**src/rtl/uart_tx_pkg.sv**
```systemverilog
// Shared definitions for the UART TX path: feeder state encoding and the
// default character width.
package uart_tx_pkg;

  localparam int UART_DATA_WIDTH = 8;

  // Encoding is fixed so the TX FSM package can reference the same constants.
  typedef enum logic [1:0] {
    IDLE      = 2'd0,
    LAUNCH    = 2'd1,
    WAIT_BUSY = 2'd2,
    WAIT_DONE = 2'd3
  } feeder_state_e;

endpackage : uart_tx_pkg

```
**src/rtl/uart_tx_feeder_sync_fifo.sv**
```systemverilog
// Single-clock FIFO with occupancy count and a registered overflow pulse.
// A write while full is dropped even if a pop happens in the same cycle.
module sync_fifo #(
  parameter int DATA_WIDTH = 8,
  parameter int DEPTH      = 16
) (
  input  logic                     clk,
  input  logic                     rst,
  input  logic                     wr_en_i,
  input  logic [DATA_WIDTH-1:0]    wr_data_i,
  input  logic                     rd_en_i,
  output logic [DATA_WIDTH-1:0]    rd_data_o,
  output logic                     full_o,
  output logic                     empty_o,
  output logic [$clog2(DEPTH):0]   count_o,
  output logic                     overflow_o
);

  localparam int AW = $clog2(DEPTH);
  localparam int CW = AW + 1;

  logic [DATA_WIDTH-1:0] mem_q [DEPTH];
  logic [AW-1:0]         wr_ptr_q, wr_ptr_d;
  logic [AW-1:0]         rd_ptr_q, rd_ptr_d;
  logic [CW-1:0]         count_q,  count_d;
  logic                  overflow_q, overflow_d;
  logic                  wr_accept;
  logic                  rd_accept;

  assign full_o     = (count_q == CW'(DEPTH));
  assign empty_o    = (count_q == '0);
  assign count_o    = count_q;
  assign overflow_o = overflow_q;
  assign rd_data_o  = mem_q[rd_ptr_q];

  assign wr_accept = wr_en_i && !full_o;
  assign rd_accept = rd_en_i && !empty_o;

  always_comb begin
    wr_ptr_d   = wr_accept ? wr_ptr_q + AW'(1) : wr_ptr_q;
    rd_ptr_d   = rd_accept ? rd_ptr_q + AW'(1) : rd_ptr_q;
    overflow_d = wr_en_i && full_o;
    unique case ({wr_accept, rd_accept})
      2'b10:   count_d = count_q + CW'(1);
      2'b01:   count_d = count_q - CW'(1);
      default: count_d = count_q;
    endcase
  end

  // NOTE: sequential state uses non-blocking assignments so every register
  // samples the pre-edge value of its inputs, independent of block order.
  always_ff @(posedge clk) begin
    if (!rst) begin
      wr_ptr_q   <= '0;
      rd_ptr_q   <= '0;
      count_q    <= '0;
      overflow_q <= 1'b0;
    end else begin
      wr_ptr_q   <= wr_ptr_d;
      rd_ptr_q   <= rd_ptr_d;
      count_q    <= count_d;
      overflow_q <= overflow_d;
    end
  end

  // NOTE: storage is deliberately not reset; the count and pointers decide
  // what is valid, and leaving the array reset-free lets it map to RAM.
  always_ff @(posedge clk) begin
    if (wr_accept) begin
      mem_q[wr_ptr_q] <= wr_data_i;
    end
  end

endmodule : sync_fifo

```
**src/rtl/uart_tx_feeder.sv**
```systemverilog
// Byte buffer in front of the UART TX FSM: queues system writes and launches
// one byte per frame, retrying a launch whose busy acknowledge never arrives.
module uart_tx_feeder
  import uart_tx_pkg::*;
#(
  parameter int DATA_WIDTH  = UART_DATA_WIDTH,
  parameter int DEPTH       = 16,
  parameter int ACK_TIMEOUT = 4
) (
  input  logic                   clk,
  input  logic                   rst,
  input  logic                   wr_en,
  input  logic [DATA_WIDTH-1:0]  wr_data,
  output logic                   full,
  output logic                   empty,
  output logic [$clog2(DEPTH):0] fifo_count,
  output logic                   overflow,
  input  logic                   tx_busy,
  output logic                   tx_data_valid,
  output logic [DATA_WIDTH-1:0]  tx_p_data,
  output logic                   ack_err
);

  localparam int                CNT_W   = $clog2(ACK_TIMEOUT);
  localparam logic [CNT_W-1:0]  TO_LAST = CNT_W'(ACK_TIMEOUT - 1);

  feeder_state_e         state_q, state_d;
  logic [CNT_W-1:0]      cnt_q, cnt_d;
  logic [DATA_WIDTH-1:0] p_data_q, p_data_d;
  logic                  valid_q, valid_d;
  logic                  ack_err_q, ack_err_d;
  logic                  pop;
  logic                  timeout;
  logic [DATA_WIDTH-1:0] head_data;

  sync_fifo #(
    .DATA_WIDTH (DATA_WIDTH),
    .DEPTH      (DEPTH)
  ) u_fifo (
    .clk        (clk),
    .rst        (rst),
    .wr_en_i    (wr_en),
    .wr_data_i  (wr_data),
    .rd_en_i    (pop),
    .rd_data_o  (head_data),
    .full_o     (full),
    .empty_o    (empty),
    .count_o    (fifo_count),
    .overflow_o (overflow)
  );

  assign tx_data_valid = valid_q;
  assign tx_p_data     = p_data_q;
  assign ack_err       = ack_err_q;

  always_ff @(posedge clk) begin
    if (!rst) begin
      state_q <= IDLE;
    end else begin
      state_q <= state_d;
    end
  end

  // NOTE: every combinational output gets a default before the case, so no
  // path leaves it unassigned and no latch is inferred.
  always_comb begin
    state_d = state_q;
    unique case (state_q)
      IDLE:      if (!empty && !tx_busy) state_d = LAUNCH;
      LAUNCH:    state_d = WAIT_BUSY;
      WAIT_BUSY: begin
        if (tx_busy)              state_d = WAIT_DONE;
        else if (cnt_q == TO_LAST) state_d = LAUNCH;
      end
      WAIT_DONE: if (!tx_busy) state_d = IDLE;
      default:   state_d = IDLE;
    endcase
  end

  always_comb begin
    pop       = (state_q == IDLE) && !empty && !tx_busy;
    timeout   = (state_q == WAIT_BUSY) && !tx_busy && (cnt_q == TO_LAST);
    cnt_d     = cnt_q;
    if (state_q == LAUNCH) begin
      cnt_d = '0;
    end else if ((state_q == WAIT_BUSY) && !tx_busy && !timeout) begin
      cnt_d = cnt_q + CNT_W'(1);
    end
    // Retry relaunches keep the held byte; only a real pop reloads it.
    p_data_d  = pop ? head_data : p_data_q;
    valid_d   = (state_d == LAUNCH);
    ack_err_d = timeout;
  end

  always_ff @(posedge clk) begin
    if (!rst) begin
      cnt_q     <= '0;
      p_data_q  <= '0;
      valid_q   <= 1'b0;
      ack_err_q <= 1'b0;
    end else begin
      cnt_q     <= cnt_d;
      p_data_q  <= p_data_d;
      valid_q   <= valid_d;
      ack_err_q <= ack_err_d;
    end
  end

endmodule : uart_tx_feeder

```
**config.mk**
```make
export PLATFORM = ihp-sg13g2
export DESIGN_NAME = uart_tx_feeder
export DESIGN_NICKNAME = d
export VERILOG_FILES = /design/src/rtl/uart_tx_pkg.sv /design/src/rtl/uart_tx_feeder_sync_fifo.sv /design/src/rtl/uart_tx_feeder.sv
export SDC_FILE = /design/constraint.sdc
export NUM_CORES = 1
export LEC_CHECK = 0
export ABC_AREA = 1
export BUFFER_PORTS_ARGS = -buffer_cell sg13g2_buf_2
export CORE_ASPECT_RATIO = 1.2
export CORE_MARGIN = 20
export CORE_UTILIZATION = 55
export DETAILED_ROUTE_END_ITERATION = 12
export PLACE_DENSITY = 0.78
export SLEW_MARGIN = 20
export SYNTH_ARGS = -nofsm -noshare
export SYNTH_HDL_FRONTEND = slang
export SYNTH_SLANG_ARGS = --single-unit
export TNS_END_PERCENT = 20
```
**constraint.sdc**
```tcl
create_clock -name clk -period 1.2 [get_ports clk]
set_clock_uncertainty 0.15 [all_clocks]
set_input_delay 0.06 -clock clk [delete_from_list [all_inputs] [get_ports clk]]
set_output_delay 0.06 -clock clk [all_outputs]
set_load 0.02 [all_outputs]
```
==> impl_metrics.py, run 1 <==
metrics = {
    "synthesis": {
        "ys_seq_elements": 156,
        "yosysMostFrequentCell": "nand2_1",
        "synthCells": 806,
        "synth_warnings": 1,
        "synth_top_cell_by_area": "dfrbpq_1",
        "synth_commonest_cells": "nand2_1 (164), dfrbpq_1 (156), o21ai_1 (154)",
        "synth.top_cells.by_area": "dfrbpq_1 (58%), o21ai_1 (11%), nand2_1 (9.0%), nand3_1 (3.9%), nand2b_1 (3.4%)",
        "syn_area_um2": 13200,
        "ys_seq_area_share_pct": 57.9,
        "synth.distinct_cells": 27,
        "avgSynthCellArea_um2": 16.4,
        "synth_top_flop_cell": "dfrbpq_1",
        "synth_top_area_share_pct": 57.9,
    },
    "detailed_routing": {
        "wl_per_cell_um": 27.3,
        "final_antenna_net_count": 0,
        "avgViaCountPerCell": 6.10,
        "drt-metal2-wl_um": 17000,
        "dr_wl_metal3_um": 11600,
        "top_layer_used": "Metal5",
        "vias": 7234,
        "drtIter0Drc": 719,
        "metal4_length_um": 3640,
        "route.detailed.drc": 0,
        "dr.pass1.iters": 5,
        "routed_wl_um": 32300,
    },
    "power_and_ir_drop": {
        "power_density_nw_per_um2": 989,
        "switchingPower_w": 0.00428,
        "comb_power_share_pct": 22.6,
        "ir_drop_mv": 10.7,
        "cellInternalPower_w": 0.0141,
        "p_leak_nw": 473,
        "clock_power_share_pct": 31.4,
        "p_seq_share_pct": 46.1,
        "p_total_w": 0.0183,
        "p_sw_share_pct": 23.3,
    },
    "placement": {
        "dpl.hpwl_um": 20600,
        "place_congestion": 0.486,
        "io_buffers": 29,
        "dp_slack_ps": -170,
    },
    "critical_path": {
        "cp_max_fo": 8,
        "worstSetupEndpointType": "flop",
        "crit_required_ps": 1290,
        "critPathKind": "reg -> reg",
        "arrival_ps": 1510,
        "cp-start-kind": "flop",
    },
    "clock_network": {
        "cts.clk_slew.worst_paths_ps": 30,
        "root_buffer": "buf_8",
        "htreeDepth": 5,
        "cts_tree": "built",
        "clock_latency_ps": 370,
        "clockBufferDepth": 3,
        "numCtsBuffers": 49,
        "cts_sinks": 156,
    },
    "flow_run": {
        "maxCapViolations": 0,
    },
    "floorplanning": {
        "die_area_um2": 38000,
        "start_util_pct": 56.2,
        "core-area_um2": 23500,
        "die_height_um": 210,
        "rows": 44,
        "tapCellCount": 0,
        "ios": 30,
        "die_w_um": 181,
    },
    "timing": {
        "rsz0062_at_grt": "yes",
        "fin_crit_ps": 1420,
        "final_max_slew_viol_count": 0,
        "timing_hold_violations_final": 0,
        "setup_viol": 146,
        "relSlewSlack_pct": 90.3,
        "fin_ws_ps": -221,
        "post-route-period-util_pct": 118,
        "tightestPinTransition_ps": 244,
        "fmax_mhz": 704,
        "drv_fanout": 1,
    },
    "global_routing": {
        "grt_first_pass_wirelength_um": 44200,
        "antenna_found_initial": 0,
        "gr-total-overflow": 0,
        "grt_pass1_vias": 6510,
        "globalRouteTotalUtil_pct": 10.0,
        "grt_start_max_net_pins": 17,
    },
    "finish": {
        "drive_above_1_share_pct": 21.4,
        "antennaDiodeCount": 0,
        "synthToLayoutAreaGrowth_pct": 40.4,
        "nets": 1195,
    },
    "outcome": {
        "status": "complete, but fails checks",
        "violations": "fanout limit, setup timing",
    },
    "worst_hold_path": {
        "hold_class": "in -> reg",
    },
}
[sequential cells by signal (all words and copies together), names as in the netlist, 2 cells and up]
signal / cells
cnt_q: 2
u_fifo.count_o: 5
u_fifo.wr_ptr_q: 4
tx_p_data: 8
u_fifo.rd_ptr_q: 4
u_fifo.mem_q: 128
state_q: 2
[cell usage in the layout (no fill, tap or decap), drive strengths merged, types with 2 or more instances in the layout]
cell type / count
nor2b: 9
tiehi: 156
dfrbpq: 156
nand2b: 49
o21ai: 154
nor2: 28
and2: 2
a22oi: 11
a21oi: 45
buf: 260
xnor2: 3
dlygate4sd3: 11
nand3: 57
nor3: 18
a221oi: 10
nand2: 175
inv: 38
[logic make-up (layout without fill, tap and decap cells)]
| family | after synthesis | after routing | share of synthesized area, % |
|---|---|---|---|
| and+or+nand+nor | 340 | 340 | 21.4 |
| AOI/OAI and AO/OA | 221 | 221 | 15.8 |
| DFF | 156 | 156 | 57.9 |
| buffers and inverters | 85 | 309 | 4.54 |
| xor gates and xnor gates | 3 | 3 | 0.330 |
| other | 1 | 156 | 0.0550 |
[final timing paths]
check                                   startpoint  slack [ps]                  end  cells past startpoint
worst min register to register  u_fifo.mem_q[9][0]         140   u_fifo.mem_q[9][0]                      2
worst min-delay path                         wr_en         100    u_fifo.overflow_o                      3
worst max register to register   u_fifo.count_o[1]        -220  u_fifo.mem_q[12][7]                     10
worst max-delay path             u_fifo.count_o[1]        -220  u_fifo.mem_q[12][7]                     10
[worst max-delay path: stages (launching register included)]
cell and delay [ps]:
dfrbpq_2 190, nor2_2 50, nand3_1 60, nand2_2 80
buf_8 100, buf_1 80, nor3_2 210, nand2_2 130
buf_4 130, nand2_1 60, o21ai_1 60
[stage by stage]
| step | TNS [ps] | cells | area [um^2] | util, % | hold slack, ps |
|---|---|---|---|---|---|
| 6_report | -13940 | 1185 | 18500 | 79.0 | 98.9 |
| 3_3_place_gp | -3550 | 1095 | 15800 | 67.2 | 97.9 |
| 3_5_place_dp | -7790 | 1095 | 15800 | 67.2 | 97.6 |
| 4_1_cts | -7630 | 1168 | 18000 | 76.8 | 54.7 |
| 5_1_grt | -24530 | 1185 | 18500 | 79.0 | 79.5 |
| 2_1_floorplan | -5870 | 961 | 14400 | - | 5.53 |
[metal layers]
| layer | up-vias | track usage, % |
|---|---|---|
| Metal1 | 3456 | - |
| Metal2 | 3314 | 28.3 |
| Metal3 | 457 | 13.1 |
| Metal4 | 7 | 0.678 |
| Metal5 | - | 0 |
[cell type report]
class | count | area, um^2
Tie cell | 156 | 1130
Inverter | 34 | 207
Clock inverter | 4 | 21.8
Clock buffer | 49 | 1500
Sequential cell | 156 | 7650
Multi-Input combinational cell | 564 | 5130
Fill cell | 880 | 4940
Timing Repair Buffer | 222 | 2880
[power groups by stage]
stage               Combinational, W  Sequential (W)  Clock, W
detailed placement           0.00312         0.00846         0
global placement             0.00304         0.00844         0
global route                 0.00447         0.00850   0.00598
CTS                          0.00367         0.00843   0.00571
floorplan                    0.00173         0.00847         0
finish                       0.00414         0.00845   0.00575
[what timing repair did]
action	CTS	global route
hold buffers	11	0
pin swaps	35	43
gates resized for setup	69	53
endpoints found under the setup margin	146	150
endpoints found under the hold margin	101	0
setup buffers	9	18
Note: power is estimated with default switching activity, not from simulation.
==> inputs of run 2 (changes only) <==
--- a/config.mk
+++ b/config.mk
@@ -7,8 +7,6 @@
 export LEC_CHECK = 0
 export ABC_AREA = 1
 export BUFFER_PORTS_ARGS = -buffer_cell sg13g2_buf_2
-export CORE_ASPECT_RATIO = 1.2
-export CORE_MARGIN = 20
 export CORE_UTILIZATION = 55
 export DETAILED_ROUTE_END_ITERATION = 12
 export PLACE_DENSITY = 0.78
==> run 2 against run 1 <==
Net effect: the flow still finishes with violations (fanout limit, setup timing); sequential cell count is the same; combinational power shrank 8.2%; non-clock buffer count shrank 14; sequential power is essentially flat; hold slack lost 45 ps; register-to-register slack is essentially flat; final area shrank 1.9%; maximum frequency shrank 0.28%; first-iteration DRC count shrank 34%; setup slack lost 4.0 ps; largest power group unchanged.
==> impl_metrics.py, run 2 (synthesized netlist as in run 1, its figures left out) <==
metrics = {
    "finish": {
        "synthToLayoutAreaGrowth_pct": 37.8,
        "nets": 1181,
        "drive_above_1_share_pct": 20.1,
        "fill_cells": 885,
        "final_common_cell": "tiehi",
        "final_area_um2": 18200,
        "largest_register_ffs": 128,
        "largest_register": "u_fifo.mem_q",
        "antennaDiodeCount": 0,
        "final_cell_mix": "tiehi (156), nand2_1 (155), o21ai_1 (154), dfrbpq_1 (150), buf_1 (72)",
    },
    "critical_path": {
        "timing.rr.start": "u_fifo.count_o[0]",
        "rr_endpoint": "u_fifo.count_o[3]",
        "critPathLaunch": "u_fifo.count_o[0]",
        "cp-start-kind": "flop",
        "arrival_ps": 1510,
        "crit_required_ps": 1290,
        "cp_max_fo": 5,
        "r2r_slack_ps": -230,
        "critPathKind": "reg -> reg",
        "worstSetupEndpointType": "flop",
        "reg2reg_depth": 10,
    },
    "clock_network": {
        "cts_sinks": 156,
        "numCtsBuffers": 49,
        "cts.clk_slew.worst_paths_ps": 20,
        "clock_latency_ps": 370,
        "cts_tree": "built",
        "htreeDepth": 5,
        "clockBufferDepth": 3,
        "root_buffer": "buf_8",
    },
    "timing": {
        "fmax_mhz": 702,
        "rsz0062_at_grt": "yes",
        "fin_crit_ps": 1430,
        "final_max_slew_viol_count": 0,
        "timing_hold_violations_final": 0,
        "setup_viol": 147,
        "relSlewSlack_pct": 88.8,
        "drv_fanout": 1,
        "holdWs_ps": 53.5,
        "post-route-period-util_pct": 119,
        "fin_ws_ps": -225,
        "tightestPinTransition_ps": 282,
    },
    "global_routing": {
        "antenna_found_initial": 0,
        "grt_pass1_vias": 6821,
        "grt_first_pass_wirelength_um": 45700,
        "grt_start_max_net_pins": 17,
        "gr-total-overflow": 0,
        "globalRouteTotalUtil_pct": 11.1,
    },
    "detailed_routing": {
        "wl_per_cell_um": 25.3,
        "drt-metal2-wl_um": 15500,
        "routed_wl_um": 29600,
        "route.detailed.drc": 0,
        "dr.pass1.iters": 5,
        "avgViaCountPerCell": 5.84,
        "final_antenna_net_count": 0,
        "vias": 6850,
        "drtIter0Drc": 478,
        "metal4_length_um": 1710,
        "dr_wl_metal3_um": 12400,
    },
    "floorplanning": {
        "ios": 30,
        "rows": 40,
        "tapCellCount": 0,
        "die_w_um": 190,
        "core-area_um2": 23400,
        "die_area_um2": 36100,
        "start_util_pct": 56.5,
        "die_height_um": 190,
    },
    "power_and_ir_drop": {
        "p_leak_nw": 484,
        "comb_power_share_pct": 21.2,
        "power_density_nw_per_um2": 988,
        "p_total_w": 0.0180,
        "switchingPower_w": 0.00415,
        "clock_power_share_pct": 31.9,
        "p_seq_share_pct": 46.9,
        "p_sw_share_pct": 23.1,
        "cellInternalPower_w": 0.0138,
        "ir_drop_mv": 13.4,
    },
    "worst_hold_path": {
        "min_delay_worst_endpoint": "tx_p_data[3]",
        "hold_class": "in -> reg",
        "hp-start": "tx_busy",
        "worstHoldPathCells": 6,
    },
    "placement": {
        "place_congestion": 0.489,
        "io_buffers": 29,
        "dp_slack_ps": -221,
        "dpl-instance-area_um2": 15800,
        "dpl.hpwl_um": 21000,
    },
    "outcome": {
        "violations": "fanout limit, setup timing",
        "status": "complete, but fails checks",
    },
    "flow_run": {
        "maxCapViolations": 0,
    },
}
[run 2: critical path, cell delays in order, from the launching register on]
cell      delay (ps)
dfrbpq_2         190
nor2_2            90
nand3_1          130
nand2_2           80
nand2_2          100
nor2_2            90
a21oi_2           50
buf_2             90
o21ai_1          120
o21ai_1          110
a21oi_1           90
[run 2: worst max-delay path by stage]
stage / end / slack, ps / cells after the start
final: u_fifo.count_o[3] / -230 / 10
after global routing: u_fifo.count_o[3] / -310 / 10
after CTS: full / -200 / 8
after detailed placement: tx_p_data[0] / -220 / 10
after global placement: tx_p_data[0] / -170 / 10
after floorplan: u_fifo.count_o[4] / -150 / 11
[run 2: stage by stage]
stage                     instances  TNS (ps)  utilization, %
final                          1172    -14600            77.8
after global routing           1172    -27150            77.8
after CTS                      1165    -11230            77.2
after detailed placement       1084    -10400            67.6
after global placement         1084     -7060            67.6
after floorplan                 961     -5870               -
[run 2: what timing repair did]
action / in CTS / in global routing
setup endpoints to repair: 145 / 152
hold buffers: 11 / 0
setup buffers: 17 / 7
gates resized for setup: 63 / 17
cloned: 0 / 0
hold endpoints to repair: 82 / 0
pin swaps: 25 / 16
[run 2: cell type report]
| type | instances | area, um^2 | area share, % |
|---|---|---|---|
| clock buffer | 50 | 1510 | 8.31 |
| clock inverter | 4 | 21.8 | 0.120 |
| inverter | 34 | 207 | 1.14 |
| multi-input combinational | 564 | 5080 | 27.9 |
| sequential | 156 | 7650 | 42.1 |
| tie | 156 | 1130 | 6.22 |
| timing repair buffer | 208 | 2590 | 14.2 |
[run 2: layer usage]
layer / track usage, % / up-vias / share of wire (%)
Metal2: 29.1 / 3171 / 52
Metal1: - / 3417 / -
Metal4: 0.420 / 3 / 5.8
Metal3: 16.4 / 259 / 42
Metal5: 0 / - / 0.091
[run 2: power groups by stage]
| stage | registers, W | clock network, W | logic (W) |
|---|---|---|---|
| after floorplan | 0.00847 | 0 | 0.00173 |
| after global placement | 0.00843 | 0 | 0.00307 |
| after detailed placement | 0.00845 | 0 | 0.00314 |
| after CTS | 0.00842 | 0.00574 | 0.00364 |
| after global routing | 0.00848 | 0.00601 | 0.00413 |
| final | 0.00843 | 0.00574 | 0.00380 |
==> inputs of run 3 (changes only) <==
--- a/config.mk
+++ b/config.mk
@@ -7,9 +7,9 @@
 export LEC_CHECK = 0
 export ABC_AREA = 1
 export BUFFER_PORTS_ARGS = -buffer_cell sg13g2_buf_2
-export CORE_UTILIZATION = 55
+export CORE_UTILIZATION = 60
 export DETAILED_ROUTE_END_ITERATION = 12
-export PLACE_DENSITY = 0.78
+export PLACE_DENSITY = 0.81
 export SLEW_MARGIN = 20
 export SYNTH_ARGS = -nofsm -noshare
 export SYNTH_HDL_FRONTEND = slang
==> constraint.sdc (replaced) <==
create_clock -name clk -period 1.5 [get_ports clk]
set_clock_uncertainty 0.15 [all_clocks]
set_input_delay 0.075 -clock clk [delete_from_list [all_inputs] [get_ports clk]]
set_output_delay 0.075 -clock clk [all_outputs]
set_load 0.02 [all_outputs]
==> run 3 against run 2 <==
Net effect: the run ends with fanout limit unresolved; clock-buffer cell count is 1 lower; critical endpoint is now u_fifo.count_o[4]; register-to-register slack better by 290 ps; clock power fell by 20%; total power is 24% lower; hold slack improved by 82 ps; sequential cell count unchanged.
==> impl_metrics.py, run 3 (synthesized netlist as in run 1, its figures left out) <==
metrics = {
    "critical_path": {
        "worstSetupEndpointType": "flop",
        "reg2reg_depth": 11,
        "r2r_slack_ps": 70,
        "cp_max_fo": 5,
        "crit_required_ps": 1600,
        "timing.rr.start": "u_fifo.count_o[1]",
        "critPathKind": "reg -> reg",
        "cp-start-kind": "flop",
        "arrival_ps": 1530,
        "rr_endpoint": "u_fifo.count_o[4]",
    },
    "global_routing": {
        "grt_start_max_net_pins": 17,
        "antenna_found_initial": 0,
        "gr-total-overflow": 0,
        "globalRouteTotalUtil_pct": 10.7,
        "grt_first_pass_wirelength_um": 41300,
        "grt_pass1_vias": 6333,
    },
    "placement": {
        "place_congestion": 0.471,
        "dpl.hpwl_um": 18800,
        "io_buffers": 29,
        "dp_slack_ps": 50.7,
    },
    "detailed_routing": {
        "metal4_length_um": 1130,
        "final_antenna_net_count": 0,
        "vias": 6329,
        "route.detailed.drc": 0,
        "routed_wl_um": 26500,
        "wl_per_cell_um": 23.9,
        "drtIter0Drc": 491,
        "avgViaCountPerCell": 5.70,
        "dr.pass1.iters": 5,
        "dr_wl_metal3_um": 11600,
        "drt-metal2-wl_um": 13800,
    },
    "worst_hold_path": {
        "min_delay_worst_endpoint": "u_fifo.mem_q[8][2]",
        "hold_class": "reg -> reg",
        "hp-start": "u_fifo.mem_q[8][2]",
        "worstHoldPathCells": 2,
    },
    "timing": {
        "fin_crit_ps": 1430,
        "timing_hold_violations_final": 0,
        "tightestPinTransition_ps": 273,
        "post-route-period-util_pct": 95.6,
        "rsz0062_at_grt": "yes",
        "finalSetupTns_ps": 0,
        "final_max_slew_viol_count": 0,
        "setup_viol": 0,
        "fmax_mhz": 697,
        "relSlewSlack_pct": 89.1,
        "fin_ws_ps": 65.4,
        "holdWs_ps": 136,
        "drv_fanout": 1,
    },
    "finish": {
        "antennaDiodeCount": 0,
        "final_cell_mix": "nand2_1 (161), tiehi (156), dfrbpq_1 (155), o21ai_1 (154), buf_1 (76)",
        "drive_above_1_share_pct": 12.4,
        "final_common_cell": "nand2_1",
        "fill_cells": 817,
        "nets": 1120,
        "seq_area_um2": 7640,
        "synthToLayoutAreaGrowth_pct": 27.8,
        "largest_register_ffs": 128,
        "post-route-util_pct": 79.4,
        "multi_input_area_um2": 4970,
        "largest_register": "u_fifo.mem_q",
    },
    "power_and_ir_drop": {
        "comb_power_share_pct": 16.8,
        "p_sw_share_pct": 22.5,
        "ir_drop_mv": 15.6,
        "clock_power_share_pct": 33.6,
        "cellInternalPower_w": 0.0105,
        "p_leak_nw": 399,
        "power_density_nw_per_um2": 805,
        "p_total_w": 0.0136,
        "p_seq_share_pct": 49.6,
        "switchingPower_w": 0.00305,
    },
    "clock_network": {
        "htreeDepth": 5,
        "cts_sinks": 156,
        "numCtsBuffers": 49,
        "clock_latency_ps": 370,
        "cts.clk_slew.worst_paths_ps": 20,
        "clockBufferDepth": 3,
        "root_buffer": "buf_8",
        "cts_tree": "built",
    },
    "floorplanning": {
        "rows": 38,
        "die_w_um": 183,
        "die_height_um": 183,
        "ios": 30,
        "die_area_um2": 33600,
        "tapCellCount": 0,
        "core-area_um2": 21200,
        "start_util_pct": 62.2,
    },
    "outcome": {
        "status": "complete, but fails checks",
        "violations": "fanout limit",
    },
    "flow_run": {
        "maxCapViolations": 0,
    },
}
run 3: changes by cell type in the layout (fill, tap and decap cells not counted), sizes merged:
cell,previous run,this run
buf,247,184
dlygate4sd3,11,12
run 3: critical path, cell delays in order (launching register included):
cell	delay (ps)
dfrbpq_1	200
nor2_2	80
nand2_1	90
nor2b_2	90
nor2b_2	70
inv_1	120
nand2_1	80
nand2_1	90
nor2b_1	140
nand2_1	60
nand2_1	50
nor2b_2	100
run 3: area by class of cell:
cell class,count,area share [%]
inverter,34,1.12
multi-input combinational,564,29.5
clock inverter,4,0.129
tie,156,6.71
sequential,156,45.3
timing repair buffer,147,8.35
clock buffer,49,8.92
run 3: timing repair:
action                     in CTS  in global routing
setup endpoints to repair       0                 47
gates resized for setup         0                 13
hold endpoints to repair       64                  0
hold buffers                   12                  0
setup buffers                   0                  3
run 3: routing by layer:
layer,share of wire (%),GRT usage [%],up-vias
Metal1,-,-,3296
Metal2,52,26.8,2834
Metal3,44,17.1,196
Metal4,4.3,0.147,3
Metal5,0.13,0,-
run 3: worst max path at each step:
stage / start / endpoint / cells after the start
finish: u_fifo.count_o[1] / u_fifo.count_o[4] / 11
CTS: state_q[0] / u_fifo.count_o[4] / 9
detailed placement: u_fifo.rd_ptr_q[0] / tx_p_data[5] / 8
global route: state_q[0] / u_fifo.count_o[4] / 9
global placement: u_fifo.rd_ptr_q[0] / tx_p_data[5] / 7
floorplan: u_fifo.count_o[0] / u_fifo.count_o[4] / 11
run 3: through the flow:
stage          cell area (um^2)  instances
3_3_place_gp              15100       1042
4_1_cts                   16800       1107
5_1_grt                   16900       1110
6_report                  16900       1110
2_1_floorplan             14300        961
3_5_place_dp              15100       1042
run 3: power groups by stage:
stage	registers [W]	clock network, W	logic (W)
2_1_floorplan	0.00677	0	0.00139
4_1_cts	0.00672	0.00459	0.00223
3_5_place_dp	0.00676	0	0.00217
6_report	0.00673	0.00457	0.00228
5_1_grt	0.00677	0.00480	0.00254
3_3_place_gp	0.00675	0	0.00211
